==> src/rtl/branch_predictor_btb_if.sv <==
// Fetch-lookup and execute-update bundle between the pipeline and the BTB.
// The pipeline is the master; the predictor is the slave.
interface branch_predictor_btb_if #(
    parameter int XLEN = 32
);
    logic [XLEN-1:0] pcF;
    logic            pred_hitF;
    logic            pred_takenF;
    logic [XLEN-1:0] pred_pcF;
    logic            flush_all;
    logic            upd_valid;
    logic [XLEN-1:0] upd_pc;
    logic            upd_is_jump;
    logic            upd_taken;
    logic [XLEN-1:0] upd_target;
    logic            upd_pred_taken;
    logic [XLEN-1:0] upd_pred_target;
    logic            upd_mispredict;
    logic [31:0]     hit_cnt;
    logic [31:0]     mispred_cnt;

    modport master (
        output pcF, flush_all, upd_valid, upd_pc, upd_is_jump, upd_taken,
               upd_target, upd_pred_taken, upd_pred_target,
        input  pred_hitF, pred_takenF, pred_pcF, upd_mispredict, hit_cnt, mispred_cnt
    );

    modport slave (
        input  pcF, flush_all, upd_valid, upd_pc, upd_is_jump, upd_taken,
               upd_target, upd_pred_taken, upd_pred_target,
        output pred_hitF, pred_takenF, pred_pcF, upd_mispredict, hit_cnt, mispred_cnt
    );
endinterface

==> src/rtl/branch_predictor_btb.sv <==
// Direct-mapped branch target buffer with saturating direction counters.
// Zero-latency lookup in F; trained from resolved control transfers in E.
module branch_predictor_btb #(
    parameter int XLEN     = 32,
    parameter int ENTRIES  = 16,
    parameter int CTR_BITS = 2
) (
    input  logic                         clk,
    input  logic                         reset_n,
    branch_predictor_btb_if.slave        bus
);
    localparam int IDXW = $clog2(ENTRIES);
    localparam int TAGW = XLEN - IDXW - 2;
    localparam logic [CTR_BITS-1:0] CTR_MAX  = '1;
    localparam logic [CTR_BITS-1:0] CTR_WEAK = CTR_BITS'(1) << (CTR_BITS - 1);

    logic [ENTRIES-1:0]  valid_q;
    logic [CTR_BITS-1:0] ctr_q    [ENTRIES];
    logic [TAGW-1:0]     tag_q    [ENTRIES];
    logic [XLEN-1:0]     target_q [ENTRIES];
    logic [31:0]         hit_cnt_q;
    logic [31:0]         mispred_cnt_q;

    logic [IDXW-1:0]     lidx, uidx;
    logic [TAGW-1:0]     ltag, utag;
    logic                lhit, uhit, mispredict;
    logic [CTR_BITS-1:0] ctr_upd;

    assign lidx = bus.pcF[IDXW+1:2];
    assign ltag = bus.pcF[XLEN-1:IDXW+2];
    assign uidx = bus.upd_pc[IDXW+1:2];
    assign utag = bus.upd_pc[XLEN-1:IDXW+2];

    // Lookup reads the array directly, so a same-cycle update is not visible yet.
    assign lhit = valid_q[lidx] && (tag_q[lidx] == ltag);
    assign uhit = valid_q[uidx] && (tag_q[uidx] == utag);

    assign bus.pred_hitF   = lhit;
    assign bus.pred_takenF = lhit && ctr_q[lidx][CTR_BITS-1];
    assign bus.pred_pcF    = bus.pred_takenF ? target_q[lidx] : bus.pcF + XLEN'(4);

    assign mispredict = bus.upd_valid &&
                        ((bus.upd_pred_taken != bus.upd_taken) ||
                         (bus.upd_taken && (bus.upd_pred_target != bus.upd_target)));
    assign bus.upd_mispredict = mispredict;
    assign bus.hit_cnt        = hit_cnt_q;
    assign bus.mispred_cnt    = mispred_cnt_q;

    // NOTE: ctr_upd gets a default before any branch so no latch is inferred.
    always_comb begin
        ctr_upd = ctr_q[uidx];
        if (bus.upd_is_jump) begin
            ctr_upd = CTR_MAX;
        end else if (bus.upd_taken) begin
            if (ctr_q[uidx] != CTR_MAX) ctr_upd = ctr_q[uidx] + CTR_BITS'(1);
        end else if (ctr_q[uidx] != '0) begin
            ctr_upd = ctr_q[uidx] - CTR_BITS'(1);
        end
    end

    // NOTE: state uses non-blocking assignments so every reader sees pre-edge values.
    always_ff @(posedge clk or negedge reset_n) begin
        if (!reset_n) begin
            valid_q       <= '0;
            hit_cnt_q     <= '0;
            mispred_cnt_q <= '0;
            for (int i = 0; i < ENTRIES; i++) ctr_q[i] <= '0;
        end else begin
            hit_cnt_q     <= hit_cnt_q + 32'(lhit);
            mispred_cnt_q <= mispred_cnt_q + 32'(mispredict);
            if (bus.flush_all) begin
                valid_q <= '0;
            end else if (bus.upd_valid) begin
                if (uhit) begin
                    ctr_q[uidx] <= ctr_upd;
                end else if (bus.upd_taken || bus.upd_is_jump) begin
                    valid_q[uidx] <= 1'b1;
                    ctr_q[uidx]   <= bus.upd_is_jump ? CTR_MAX : CTR_WEAK;
                end
            end
        end
    end

    // NOTE: tag/target storage has no reset; valid bits alone gate their use.
    always_ff @(posedge clk) begin
        if (!bus.flush_all && bus.upd_valid && (bus.upd_taken || bus.upd_is_jump)) begin
            tag_q[uidx]    <= utag;
            target_q[uidx] <= bus.upd_target;
        end
    end
endmodule
==> src/flat_wrapper.sv <==
// flat-port wrapper written by rule: the top's interface ports become plain ports
module branch_predictor_btb_flat 
#(
    parameter int XLEN     = 32,
    parameter int ENTRIES  = 16,
    parameter int CTR_BITS = 2
)
  (clk, reset_n, bus_pcF, bus_flush_all, bus_upd_valid, bus_upd_pc, bus_upd_is_jump, bus_upd_taken, bus_upd_target, bus_upd_pred_taken, bus_upd_pred_target, bus_pred_hitF, bus_pred_takenF, bus_pred_pcF, bus_upd_mispredict, bus_hit_cnt, bus_mispred_cnt);
  branch_predictor_btb_if #(.XLEN(XLEN)) bus_i ();
  input  logic clk;
  input  logic reset_n;
  input wire logic [$bits(bus_i.pcF)-1:0] bus_pcF;
  input wire logic [$bits(bus_i.flush_all)-1:0] bus_flush_all;
  input wire logic [$bits(bus_i.upd_valid)-1:0] bus_upd_valid;
  input wire logic [$bits(bus_i.upd_pc)-1:0] bus_upd_pc;
  input wire logic [$bits(bus_i.upd_is_jump)-1:0] bus_upd_is_jump;
  input wire logic [$bits(bus_i.upd_taken)-1:0] bus_upd_taken;
  input wire logic [$bits(bus_i.upd_target)-1:0] bus_upd_target;
  input wire logic [$bits(bus_i.upd_pred_taken)-1:0] bus_upd_pred_taken;
  input wire logic [$bits(bus_i.upd_pred_target)-1:0] bus_upd_pred_target;
  output wire logic [$bits(bus_i.pred_hitF)-1:0] bus_pred_hitF;
  output wire logic [$bits(bus_i.pred_takenF)-1:0] bus_pred_takenF;
  output wire logic [$bits(bus_i.pred_pcF)-1:0] bus_pred_pcF;
  output wire logic [$bits(bus_i.upd_mispredict)-1:0] bus_upd_mispredict;
  output wire logic [$bits(bus_i.hit_cnt)-1:0] bus_hit_cnt;
  output wire logic [$bits(bus_i.mispred_cnt)-1:0] bus_mispred_cnt;
  assign bus_i.pcF = bus_pcF;
  assign bus_i.flush_all = bus_flush_all;
  assign bus_i.upd_valid = bus_upd_valid;
  assign bus_i.upd_pc = bus_upd_pc;
  assign bus_i.upd_is_jump = bus_upd_is_jump;
  assign bus_i.upd_taken = bus_upd_taken;
  assign bus_i.upd_target = bus_upd_target;
  assign bus_i.upd_pred_taken = bus_upd_pred_taken;
  assign bus_i.upd_pred_target = bus_upd_pred_target;
  assign bus_pred_hitF = bus_i.pred_hitF;
  assign bus_pred_takenF = bus_i.pred_takenF;
  assign bus_pred_pcF = bus_i.pred_pcF;
  assign bus_upd_mispredict = bus_i.upd_mispredict;
  assign bus_hit_cnt = bus_i.hit_cnt;
  assign bus_mispred_cnt = bus_i.mispred_cnt;
  branch_predictor_btb #(.XLEN(XLEN), .ENTRIES(ENTRIES), .CTR_BITS(CTR_BITS)) u_core (.clk(clk), .reset_n(reset_n), .bus(bus_i));
endmodule
==> config.mk <==
export PLATFORM = asap7
export DESIGN_NAME = branch_predictor_btb_flat
export DESIGN_NICKNAME = d
export VERILOG_FILES = /design/src/rtl/branch_predictor_btb_if.sv /design/src/rtl/branch_predictor_btb.sv /design/src/flat_wrapper.sv
export SDC_FILE = /design/constraint.sdc
export NUM_CORES = 1
export LEC_CHECK = 0
export BUFFER_PORTS_ARGS = -buffer_cell BUFx4_ASAP7_75t_R
export CAP_MARGIN = 25
export CELL_PAD_IN_SITES_DETAIL_PLACEMENT = 0
export CELL_PAD_IN_SITES_GLOBAL_PLACEMENT = 1
export CORE_MARGIN = 2
export CORE_UTILIZATION = 50
export CORNER = TC
export DETAILED_ROUTE_END_ITERATION = 16
export HOLD_SLACK_MARGIN = 6.0
export PLACE_DENSITY_LB_ADDON = 0.1
export SLEW_MARGIN = 40
export SYNTH_ARGS = -nofsm -noshare
export SYNTH_HDL_FRONTEND = slang
export SYNTH_SLANG_ARGS = --single-unit
==> constraint.sdc <==
# times in ps, capacitances in fF
create_clock -name clk -period 510 [get_ports clk]
set_input_delay 25.5 -clock clk [delete_from_list [all_inputs] [get_ports clk]]
set_output_delay 25.5 -clock clk [all_outputs]
set_load 10 [all_outputs]
==> reports/results.tsv, run 1 <==
stage	metric	value	unit
critical_path	Crit path largest cell delay	58	ps
placed_design	Port Buffers	231	
critical_path	CP Buf/Inv Count	3	
layout	post-layout net count	7499	
critical_path	CP startpoint kind	flop	
yosys	synth unique cells	48	
floorplanning	core footprint	1640	sq um
yosys	Main synth FF type	DFFHQNx1	
critical_path	flop-to-flop setup slack	13	ps
critical_path	CP arrival	598	ps
yosys	Synth Instances	6772	
drt	DRT antenna net count	0	
cts	CTS tree	built	
grt	first-pass GRT wire length	34.9	mm
drt	via count	64900	
drt	Pre-Repair DR Iteration Count	5	
floorplanning	die footprint	2000	sq um
drt	number of DRC markers after the initial detailed-route iteration	1619	
yosys	FF+latch count, synth	1040	
yosys	Mapped Area	827	sq um
critical_path	delay-heaviest family, CP	simple AND/OR/NAND/NOR gates	
sta	Worst-Margin Slew	209	ps
critical_path	Setup CP Type	reg2out	
grt	grt ovf	0	
critical_path	critical path capture point type	primary output	
layout	commonest non-fill, non-tap cell in the layout	AO21x1	
sta	Fin Hold WS	12.9	ps
yosys	YS warnings	1	
critical_path	crit path cell chain	NAND2x1, OA211x2, OR3x1, AND4x1, OR4x1, OR5x1, OR2x2, OR5x1, BUFx6f, BUFx12f, OR3x1, OA21x2, BUFx6f	
grt	vias in the first global route	54200	
flow_run	max-cap violations	0	
sta	Setup Skew	16.3	ps
cts	Clock Tree Root	BUFx8	
yosys	Mean Syn Cell Area	0.122	sq um
placed_design	Inst Count DP	7373	
outcome	failing checks	setup timing	
pwr	P per Cell Area	8490	nW/um^2
pwr	Max VDD drop	0.00476	V
critical_path	Critical Path RT	485	ps
cts	total CTS buffers	58	
yosys	Synth async-reset ratio	10.8	%
sta	Final Hold Vio Count	0	
sta	Final Setup Violations	34	
cts	Clock Sink Count	1040	
layout	Ant. Diodes	0	
layout	synth-to-layout area growth	12.0	%
floorplanning	# rows	150	
layout	share of layout cells above drive strength 1	31.2	%
drt	drt drc	0	
layout	fin cells	7788	
grt	largest net degree at the start of global routing	128	
outcome	status	complete, but fails checks	
cts	Clock transition at path regs	17	ps
sta	final worst setup slack	-114	ps
hold_path	Hold WC Path Type	in2reg	
layout	Fill cells	8932	
floorplanning	Starting Density	50.3	%
critical_path	critical path fanouts, max	13	
sta	RSZ-0062 raised after global routing	yes	
grt	gr usage total	14.2	%
drt	vias per std cell	8.33	
critical_path	slowest stage cell, crit path	DFFHQNx1	
drt	WL final	24.8	mm
sta	Final min period	624	ps
layout	most frequent cells in the layout	1058 x AO21x1, 928 x DFFHQNx1, 877 x NOR2x1	
sta	fmax	1600	MHz
sta	fin. max-slew vios	0	
yosys	sequential area share after synthesis	37.9	%
cts	Clk Latency, worst-skew pair	122	ps
floorplanning	Die Ht	44.7	microns
placed_design	GPL Wtd Cong	0.608	
floorplanning	die width	44.7	microns
cts	Bufs on Longest Clock Path	3	
cts	H-tree depth	2	
floorplanning	number of placed I/O pins	234	
drt	Routed WL per cell	3.19	microns
sta	Rel. slew slack	34.8	%
pwr	Pleak	0.785	uW
placed_design	HPWL after DPL	16.7	mm
sta	period utilisation layout	122	%
[tightest hold or removal path, delay by kind of cell]
kind                   cells  cell delay (ps)
AO/OA/AOI/OAI              1               29
buffers and inverters      4               91
[per-layer routing]
layer  vias to the layer above  wire length (microns)  track usage (%)  share of wire (%)
M3                        4172                  12100             29.6                 49
M6                           0                      0                0                  0
M2                       36600                   9350             33.4                 38
M7                           -                      0                0                  0
M5                           2                    682             2.53                2.7
M1                       23800                      -                -                  -
M4                         379                   2690             3.52                 11
[area by class of cell]
type / instances / area (sq um) / area share [%]
flip-flops and latches: 1040 / 313 / 33.8
tie cells: 112 / 4.90 / 0.529
inverters: 590 / 26.0 / 2.81
repair buffers: 1008 / 102 / 11.0
clock buffers: 93 / 23.1 / 2.49
multi-input cells: 4554 / 444 / 47.9
well taps: 376 / 11.0 / 1.18
clock inverters: 15 / 2.20 / 0.238
[registers in the layout (all words and copies together), names as in the netlist]
signal and cells:
u_core.valid_q 16, u_core.ctr_q 32, u_core.bus.hit_cnt 32, u_core.target_q 512
u_core.bus.mispred_cnt 32, u_core.tag_q 416
[synthesized netlist by cell type (65+ instances only)]
cell,number,share of area [%]
AND2x2,227,2.4
AND3x1,97,1.0
AO21x1,1058,11
BUFx2,531,4.7
DFFASRHQNx1,112,5.1
DFFHQNx1,928,33
INVx1,585,3.1
NAND2x1,656,6.9
NOR2x1,878,9.3
OA211x2,589,8.3
OA21x2,137,1.7
OAI21x1,92,1.3
OR2x2,81,0.86
OR3x1,300,3.2
OR4x1,65,0.80
XNOR2x2,69,1.3
[path summary, 6_finish.rpt]
| kind | end | from | cells past startpoint |
|---|---|---|---|
| worst max-delay path | bus_pred_pcF[15] | u_core.tag_q[3][5] | 13 |
| worst min-delay path | u_core.tag_q[14][5] | bus_upd_pc[11] | 5 |
| worst max register to register | u_core.bus.hit_cnt[21] | u_core.tag_q[14][0] | 11 |
| worst min register to register | u_core.valid_q[8] | u_core.valid_q[8] | 1 |
| max in group asynchronous | u_core.bus.hit_cnt[29] | reset_n | 8 |
| min in group asynchronous | u_core.bus.mispred_cnt[8] | reset_n | 7 |
[per-stage QoR]
step / power [uW] / setup TNS, ps / utilization [%] / worst slack (ps) / area [sq um]
after floorplan: 5520 / 0 / - / 0.0852 / 832
after global routing: 8060 / -3989 / 56.3 / -128 / 926
after global placement: 5940 / -1244 / 53.0 / -33.8 / 872
after detailed placement: 5950 / -1397 / 53.2 / -39.6 / 874
final: 7870 / -3456 / 56.3 / -114 / 926
after CTS: 7840 / -3650 / 56.1 / -118 / 923
[power breakdown]
group	total [uW]	switching [uW]	internal, uW
registers	3670	440	3230
logic	2320	1020	1310
clock network	1870	911	959
[timing repair]
item	CTS	global route
gates resized for setup	71	3
endpoints found under the hold margin	1066	8
hold buffers	281	1
setup buffers	11	10
endpoints found under the setup margin	34	34
pin swaps	10	8
[kinds of logic after synthesis]
family	count (synthesis)	share of synthesized area, %
other	1	0.00529
buffers and inverters	1177	8.50
flip-flops	1040	37.9
AO/OA/AOI/OAI	2036	25.4
XOR/XNOR	116	2.27
AND/OR/NAND/NOR	2400	26.0
adder cells (fa/ha/maj)	2	0.0317
Note: power is estimated with default switching activity, not from simulation.
==> run 2, diff against run 1 <==
CORE_MARGIN = 1.2   (was 2)
SETUP_SLACK_MARGIN = 20.0   (was not set)
SKIP_LAST_GASP = 1   (was not set)
==> run 2 against run 1 <==
Against the previous run: the run still ends with setup timing unresolved; clock power increased by 6%; combinational power about the same; register-to-register slack improved by 12 ps; clock-buffer cell count increased by 6; clock skew decreased by 0.86 ps; sequential share of layout area decreased by 0.070 points; global-route usage increased by 1.2 points; core utilization increased by 0.12 points; via count decreased by 0.48%; worst setup slack got worse by 21 ps; critical endpoint is now bus_pred_pcF[31]; largest power group unchanged.
==> reports/results.tsv, run 2 (synthesized netlist as in run 1, its figures left out) <==
stage	metric	value	unit	change
grt	largest net degree at the start of global routing	116		-9.4%
cts	Clock Sink Count	1040		unchanged
floorplanning	Starting Density	50.3	%	unchanged
critical_path	Worst Setup SP	u_core.tag_q[6][13]		
placed_design	Setup WS pre-CTS	-55.1	ps	-15.6 ps
sta	Worst-Margin Slew	201	ps	-7.87 ps
critical_path	worst reg2reg startpoint	u_core.tag_q[6][24]		
critical_path	critical path capture point type	primary output		
sta	RSZ-0062 raised after global routing	yes		
layout	most frequent cells in the layout	1057 x AO21x1, 928 x DFFHQNx1, 877 x NOR2x1		
floorplanning	# rows	150		unchanged
drt	Routed WL per cell	3.18	microns	-0.32%
critical_path	CP startpoint kind	flop		
layout	share of layout cells above drive strength 1	31.3	%	+0.15 points
critical_path	CP arrival	619	ps	+21 ps
critical_path	Setup CP Type	reg2out		
layout	Register Area	313	sq um	unchanged
flow_run	max-cap violations	0		unchanged
drt	M4 wire length	2.78	mm	+3.6%
outcome	failing checks	setup timing		
sta	final worst setup slack	-135	ps	-21.3 ps
sta	fmax	1550	MHz	-3.3%
pwr	P per Cell Area	8590	nW/um^2	+1.1%
placed_design	Port Buffers	231		unchanged
layout	max reg flops	512		unchanged
pwr	Max VDD drop	0.00400	V	-16%
critical_path	delay-heaviest family, CP	simple AND/OR/NAND/NOR gates		
sta	Rel. slew slack	37.2	%	+2.5 points
hold_path	Hold WC Path Type	in2async		
critical_path	critical path fanouts, max	11		-2
layout	synth-to-layout area growth	12.2	%	
cts	Clk Latency, worst-skew pair	123	ps	about the same
cts	Clock Tree Root	BUFx8		
grt	vias in the first global route	54700		+0.98%
sta	Final min period	645	ps	+21.3 ps
layout	Ant. Diodes	0		unchanged
sta	period utilisation layout	126	%	+4.2 points
placed_design	GPL Wtd Cong	0.621		+2.2%
layout	Fill cells	8887		-0.50%
sta	Setup Skew	15.4	ps	-0.863 ps
layout	commonest non-fill, non-tap cell in the layout	AO21x1		
floorplanning	Die Ht	43.1	microns	-3.6%
cts	Bufs on Longest Clock Path	3		unchanged
grt	grt ovf	0		unchanged
layout	post-layout net count	7505		+0.080%
cts	total CTS buffers	59		+1.7%
critical_path	reg2reg end	u_core.bus.hit_cnt[30]		
critical_path	flop-to-flop setup slack	25	ps	+12 ps
floorplanning	die width	43.1	microns	-3.6%
layout	Regs by FF count	u_core.target_q x512, u_core.tag_q x416		
sta	final setup TNS	-4037	ps	-581 ps
drt	via count	64600		-0.48%
drt	DR WL M3	12.0	mm	-0.63%
floorplanning	number of placed I/O pins	234		unchanged
placed_design	HPWL after DPL	16.7	mm	-0.34%
critical_path	Crit path largest cell delay	60	ps	+2 ps
sta	Final Hold Vio Count	0		unchanged
layout	Reg with most FFs	u_core.target_q		
drt	drt drc	0		unchanged
drt	vias per std cell	8.28		-0.60%
sta	fin. max-slew vios	0		unchanged
drt	DRT antenna net count	0		unchanged
drt	WL final	24.8	mm	-0.21%
layout	Multi-input gate area	444	sq um	about the same
outcome	status	complete, but fails checks		
drt	M2 Routed Length	9.33	mm	-0.24%
critical_path	Critical Path RT	485	ps	about the same
drt	Pre-Repair DR Iteration Count	4		-1
grt	first-pass GRT wire length	35.0	mm	+0.15%
drt	number of DRC markers after the initial detailed-route iteration	1731		+6.9%
cts	CTS tree	built		
critical_path	crit path cell chain	NAND2x1, OA211x2, OR4x1, AND4x1, OA211x2, OR5x1, OR2x2, OR5x1, BUFx6f, BUFx12f, OR3x1, OA21x2, BUFx4		
grt	gr usage total	15.5	%	+1.2 points
floorplanning	die footprint	1860	sq um	-7.0%
floorplanning	core footprint	1640	sq um	unchanged
critical_path	slowest stage cell, crit path	DFFHQNx1		
sta	Final Setup Violations	34		unchanged
pwr	Pleak	0.787	uW	+0.28%
cts	H-tree depth	2		unchanged
cts	Clock transition at path regs	22	ps	+4 ps
critical_path	r2r worst-path depth	12		+1
critical_path	CP Buf/Inv Count	3		unchanged
-- run 2: stage by stage --
| step | std cells | util [%] | hold slack [ps] | total power [uW] | cell area, sq um |
|---|---|---|---|---|---|
| 6_report | 7797 | 56.4 | 14.3 | 7970 | 928 |
| 4_1_cts | 7777 | 56.2 | 6.20 | 7940 | 924 |
| 3_5_place_dp | 7374 | 53.1 | 48.9 | 5950 | 874 |
| 5_1_grt | 7797 | 56.4 | 9.67 | 8170 | 928 |
| 3_3_place_gp | 7368 | 53.0 | 49.1 | 5930 | 872 |
| 2_1_floorplan | 6883 | - | 4.34 | 5520 | 833 |
-- run 2: metal layers --
metal	vias to the layer above	track usage (%)	share of wire, %
M7	-	0	0
M2	36200	36.7	38
M5	0	2.63	2.5
M1	23800	-	-
M6	0	0	0
M4	364	3.72	11
M3	4245	32.1	49
-- run 2: worst max path at each step --
stage / endpoint / slack [ps] / cells past startpoint
floorplan: bus_pred_pcF[30] / 21 / 13
global route: bus_pred_pcF[31] / -147 / 13
finish: bus_pred_pcF[31] / -135 / 13
detailed placement: bus_pred_pcF[31] / -55 / 16
CTS: bus_pred_pcF[31] / -134 / 13
global placement: bus_pred_pcF[28] / -58 / 16
-- run 2: worst register-to-register path: cells and delay by family, from the launching register on --
family          cells  stage delay, ps
compound gates      2              68
simple gates        7             271
xor+xnor            1              14
buf+inv             2              46
flops               1              60
-- run 2: layout make-up --
cell class              instances  area share (%)
clock inverters                13           0.220
clock buffers                  99            2.73
multi-input cells            4555            47.8
well taps                     376            1.18
flip-flops and latches       1040            33.7
repair buffers               1012            11.0
tie cells                     112           0.528
inverters                     590            2.80
-- run 2: repair_timing --
item                        CTS  global route
gates resized for setup      43            22
hold endpoints to repair   1095             7
pin swaps                     5            13
setup buffers                11            14
setup endpoints to repair    40            79
cloned                        1             0
hold buffers                279             1
-- run 2: report_power, final --
group / leakage, uW / total (uW) / switching, uW / internal (uW)
Clock: 0.0411 / 1980 / 920 / 1060
Sequential: 0.232 / 3680 / 441 / 3240
Combinational: 0.514 / 2310 / 1010 / 1300
==> run 3, diff against run 2 <==
CTS_BUF_LIST = BUFx4_ASAP7_75t_R BUFx8_ASAP7_75t_R BUFx16f_ASAP7_75t_R   (was not set)
==> run 3 against run 2 <==
Against the previous run: the run still ends with setup timing unresolved; total power is 0.76% lower; final area fell by 0.10%; wire length about the same; critical path type unchanged; core utilization fell by 0.058 points; register-to-register slack worse by 2 ps.
==> reports/results.tsv, run 3 (synthesized netlist as in run 1, its figures left out) <==
stage	metric	value	unit	change
outcome	status	complete, but fails checks		
outcome	failing checks	setup timing		
sta	Rel. slew slack	37.9	%	+0.74 points
placed_design	GPL Wtd Cong	0.621		unchanged
sta	Worst-Margin Slew	199	ps	-2.36 ps
drt	DRT antenna net count	0		unchanged
drt	vias per std cell	8.31		+0.38%
drt	Pre-Repair DR Iteration Count	6		+2
critical_path	slowest stage cell, crit path	DFFHQNx1		
layout	Multi-input gate area	444	sq um	unchanged
critical_path	Setup CP Type	reg2out		
critical_path	delay-heaviest family, CP	simple AND/OR/NAND/NOR gates		
cts	Bufs on Longest Clock Path	3		unchanged
cts	total CTS buffers	59		unchanged
sta	RSZ-0062 raised after global routing	yes		
cts	H-tree depth	2		unchanged
critical_path	CP arrival	621	ps	about the same
pwr	Pleak	0.785	uW	-0.22%
critical_path	worst reg2reg startpoint	u_core.tag_q[3][20]		
layout	Reg with most FFs	u_core.target_q		
sta	fin. max-slew vios	0		unchanged
drt	WL final	24.8	mm	about the same
hold_path	Hold WC Path Type	in2async		
layout	Regs by FF count	u_core.target_q x512, u_core.tag_q x416		
critical_path	crit path cell chain	NAND2x1, OA211x2, OR3x1, AND3x1, OA21x2, OR4x1, OR4x1, OR5x1, BUFx6f, BUFx12f, OR3x1, OA21x2, BUFx4		
cts	Clk Latency, worst-skew pair	124	ps	about the same
layout	most frequent cells in the layout	1057 x AO21x1, 928 x DFFHQNx1, 877 x NOR2x1		
layout	Fill cells	8885		-0.023%
grt	grt ovf	0		unchanged
sta	Final Setup Violations	34		unchanged
drt	drt drc	0		unchanged
placed_design	Port Buffers	231		unchanged
flow_run	max-cap violations	0		unchanged
grt	vias in the first global route	54700		+0.0091%
critical_path	reg2reg end	u_core.valid_q[12]		
critical_path	CP startpoint kind	flop		
critical_path	critical path fanouts, max	11		unchanged
sta	Setup Skew	18.3	ps	+2.89 ps
grt	first-pass GRT wire length	35.0	mm	about the same
drt	M2 Routed Length	9.45	mm	+1.3%
placed_design	Placed Area	874	sq um	unchanged
sta	Final min period	646	ps	+1.20 ps
drt	M4 wire length	2.67	mm	-4.1%
critical_path	critical path capture point type	primary output		
floorplanning	Starting Density	50.3	%	unchanged
layout	share of layout cells above drive strength 1	31.3	%	about the same
layout	Core Util, Final	56.4	%	-0.058 points
sta	period utilisation layout	127	%	+0.23 points
floorplanning	Die Ht	43.1	microns	unchanged
drt	Routed WL per cell	3.18	microns	about the same
layout	post-layout net count	7506		+0.013%
sta	fmax	1550	MHz	-0.19%
sta	Final Hold Vio Count	0		unchanged
pwr	P per Cell Area	8530	nW/um^2	-0.65%
cts	CTS tree	built		
layout	max reg flops	512		unchanged
layout	commonest non-fill, non-tap cell in the layout	AO21x1		
critical_path	r2r worst-path depth	14		+2
layout	Finished Cell Area	927	sq um	-0.10%
critical_path	Critical Path RT	485	ps	about the same
drt	via count	64800		+0.40%
cts	Clock transition at path regs	19	ps	-3 ps
cts	Clock Tree Root	BUFx8		
floorplanning	# rows	150		unchanged
floorplanning	number of placed I/O pins	234		unchanged
floorplanning	die footprint	1860	sq um	unchanged
placed_design	HPWL after DPL	16.7	mm	unchanged
critical_path	CP Buf/Inv Count	3		unchanged
cts	Clock Sink Count	1040		unchanged
pwr	Max VDD drop	0.00400	V	about the same
layout	Register Area	313	sq um	unchanged
placed_design	Setup WS pre-CTS	-55.1	ps	unchanged
drt	DR WL M3	12.0	mm	about the same
grt	largest net degree at the start of global routing	116		unchanged
sta	final worst setup slack	-136	ps	-1.20 ps
layout	synth-to-layout area growth	12.1	%	
grt	gr usage total	15.5	%	about the same
critical_path	flop-to-flop setup slack	23	ps	-2 ps
layout	Ant. Diodes	0		unchanged
floorplanning	core footprint	1640	sq um	unchanged
critical_path	Crit path largest cell delay	62	ps	+2 ps
drt	number of DRC markers after the initial detailed-route iteration	1597		-7.7%
floorplanning	die width	43.1	microns	unchanged
==> run 3: changes by cell type in the layout (fill, tap and decap cells not counted), sizes merged <==
cell | before | now
BUF | 1111 | 1101
INV | 601 | 612
==> run 3: how the worst max path moves through the flow <==
| stage | start | to | slack (ps) | cells after the start |
|---|---|---|---|---|
| global placement | bus_pcF[2] | bus_pred_pcF[28] | -58 | 16 |
| detailed placement | bus_pcF[2] | bus_pred_pcF[31] | -55 | 16 |
| floorplan | bus_pcF[3] | bus_pred_pcF[30] | 21 | 13 |
| finish | u_core.tag_q[9][19] | bus_pred_pcF[31] | -136 | 13 |
| CTS | u_core.tag_q[6][13] | bus_pred_pcF[31] | -134 | 13 |
| global route | u_core.tag_q[6][12] | bus_pred_pcF[31] | -150 | 13 |
==> run 3: final cells by class <==
class / count / area share [%]
inverters: 590 / 2.81
well taps: 376 / 1.18
tie cells: 112 / 0.528
clock inverters: 24 / 0.285
flip-flops and latches: 1040 / 33.8
repair buffers: 1013 / 11.0
multi-input cells: 4555 / 47.9
clock buffers: 88 / 2.56
==> run 3: tightest hold or removal path, delay by kind of cell <==
kind     cells  cell delay, ps
buf+inv      7             153
==> run 3: through the flow <==
step / setup TNS [ps] / total power (uW) / hold WS (ps) / instances
2_1_floorplan: 0 / 5520 / 4.34 / 6883
3_3_place_gp: -2365 / 5930 / 49.1 / 7368
3_5_place_dp: -2247 / 5950 / 48.9 / 7374
4_1_cts: -4080 / 7880 / 6.23 / 7778
5_1_grt: -4522 / 8110 / 9.18 / 7798
6_report: -4105 / 7910 / 15.3 / 7798
==> run 3: metal layers <==
metal / track usage (%) / share of wire (%) / up-vias
M1: - / - / 23800
M4: 3.67 / 11 / 375
M7: 0 / 0 / -
M6: 0 / 0.012 / 0
M3: 32.1 / 49 / 4253
M5: 2.66 / 2.6 / 2
M2: 36.7 / 38 / 36400
==> run 3: power breakdown <==
part           switching [uW]  internal, uW  leakage, uW
sequential                441          3230        0.232
combinational            1010          1300        0.514
clock                     919          1000       0.0393
total                    2370          5540        0.785
==> run 3: timing repair <==
action                                   CTS  global route
hold endpoints to repair                1095             7
hold buffers                             280             1
pin swaps                                  5            21
gates cloned                               1             0
setup buffers                             11            14
endpoints found under the setup margin    40            86
resized for setup                         43            24
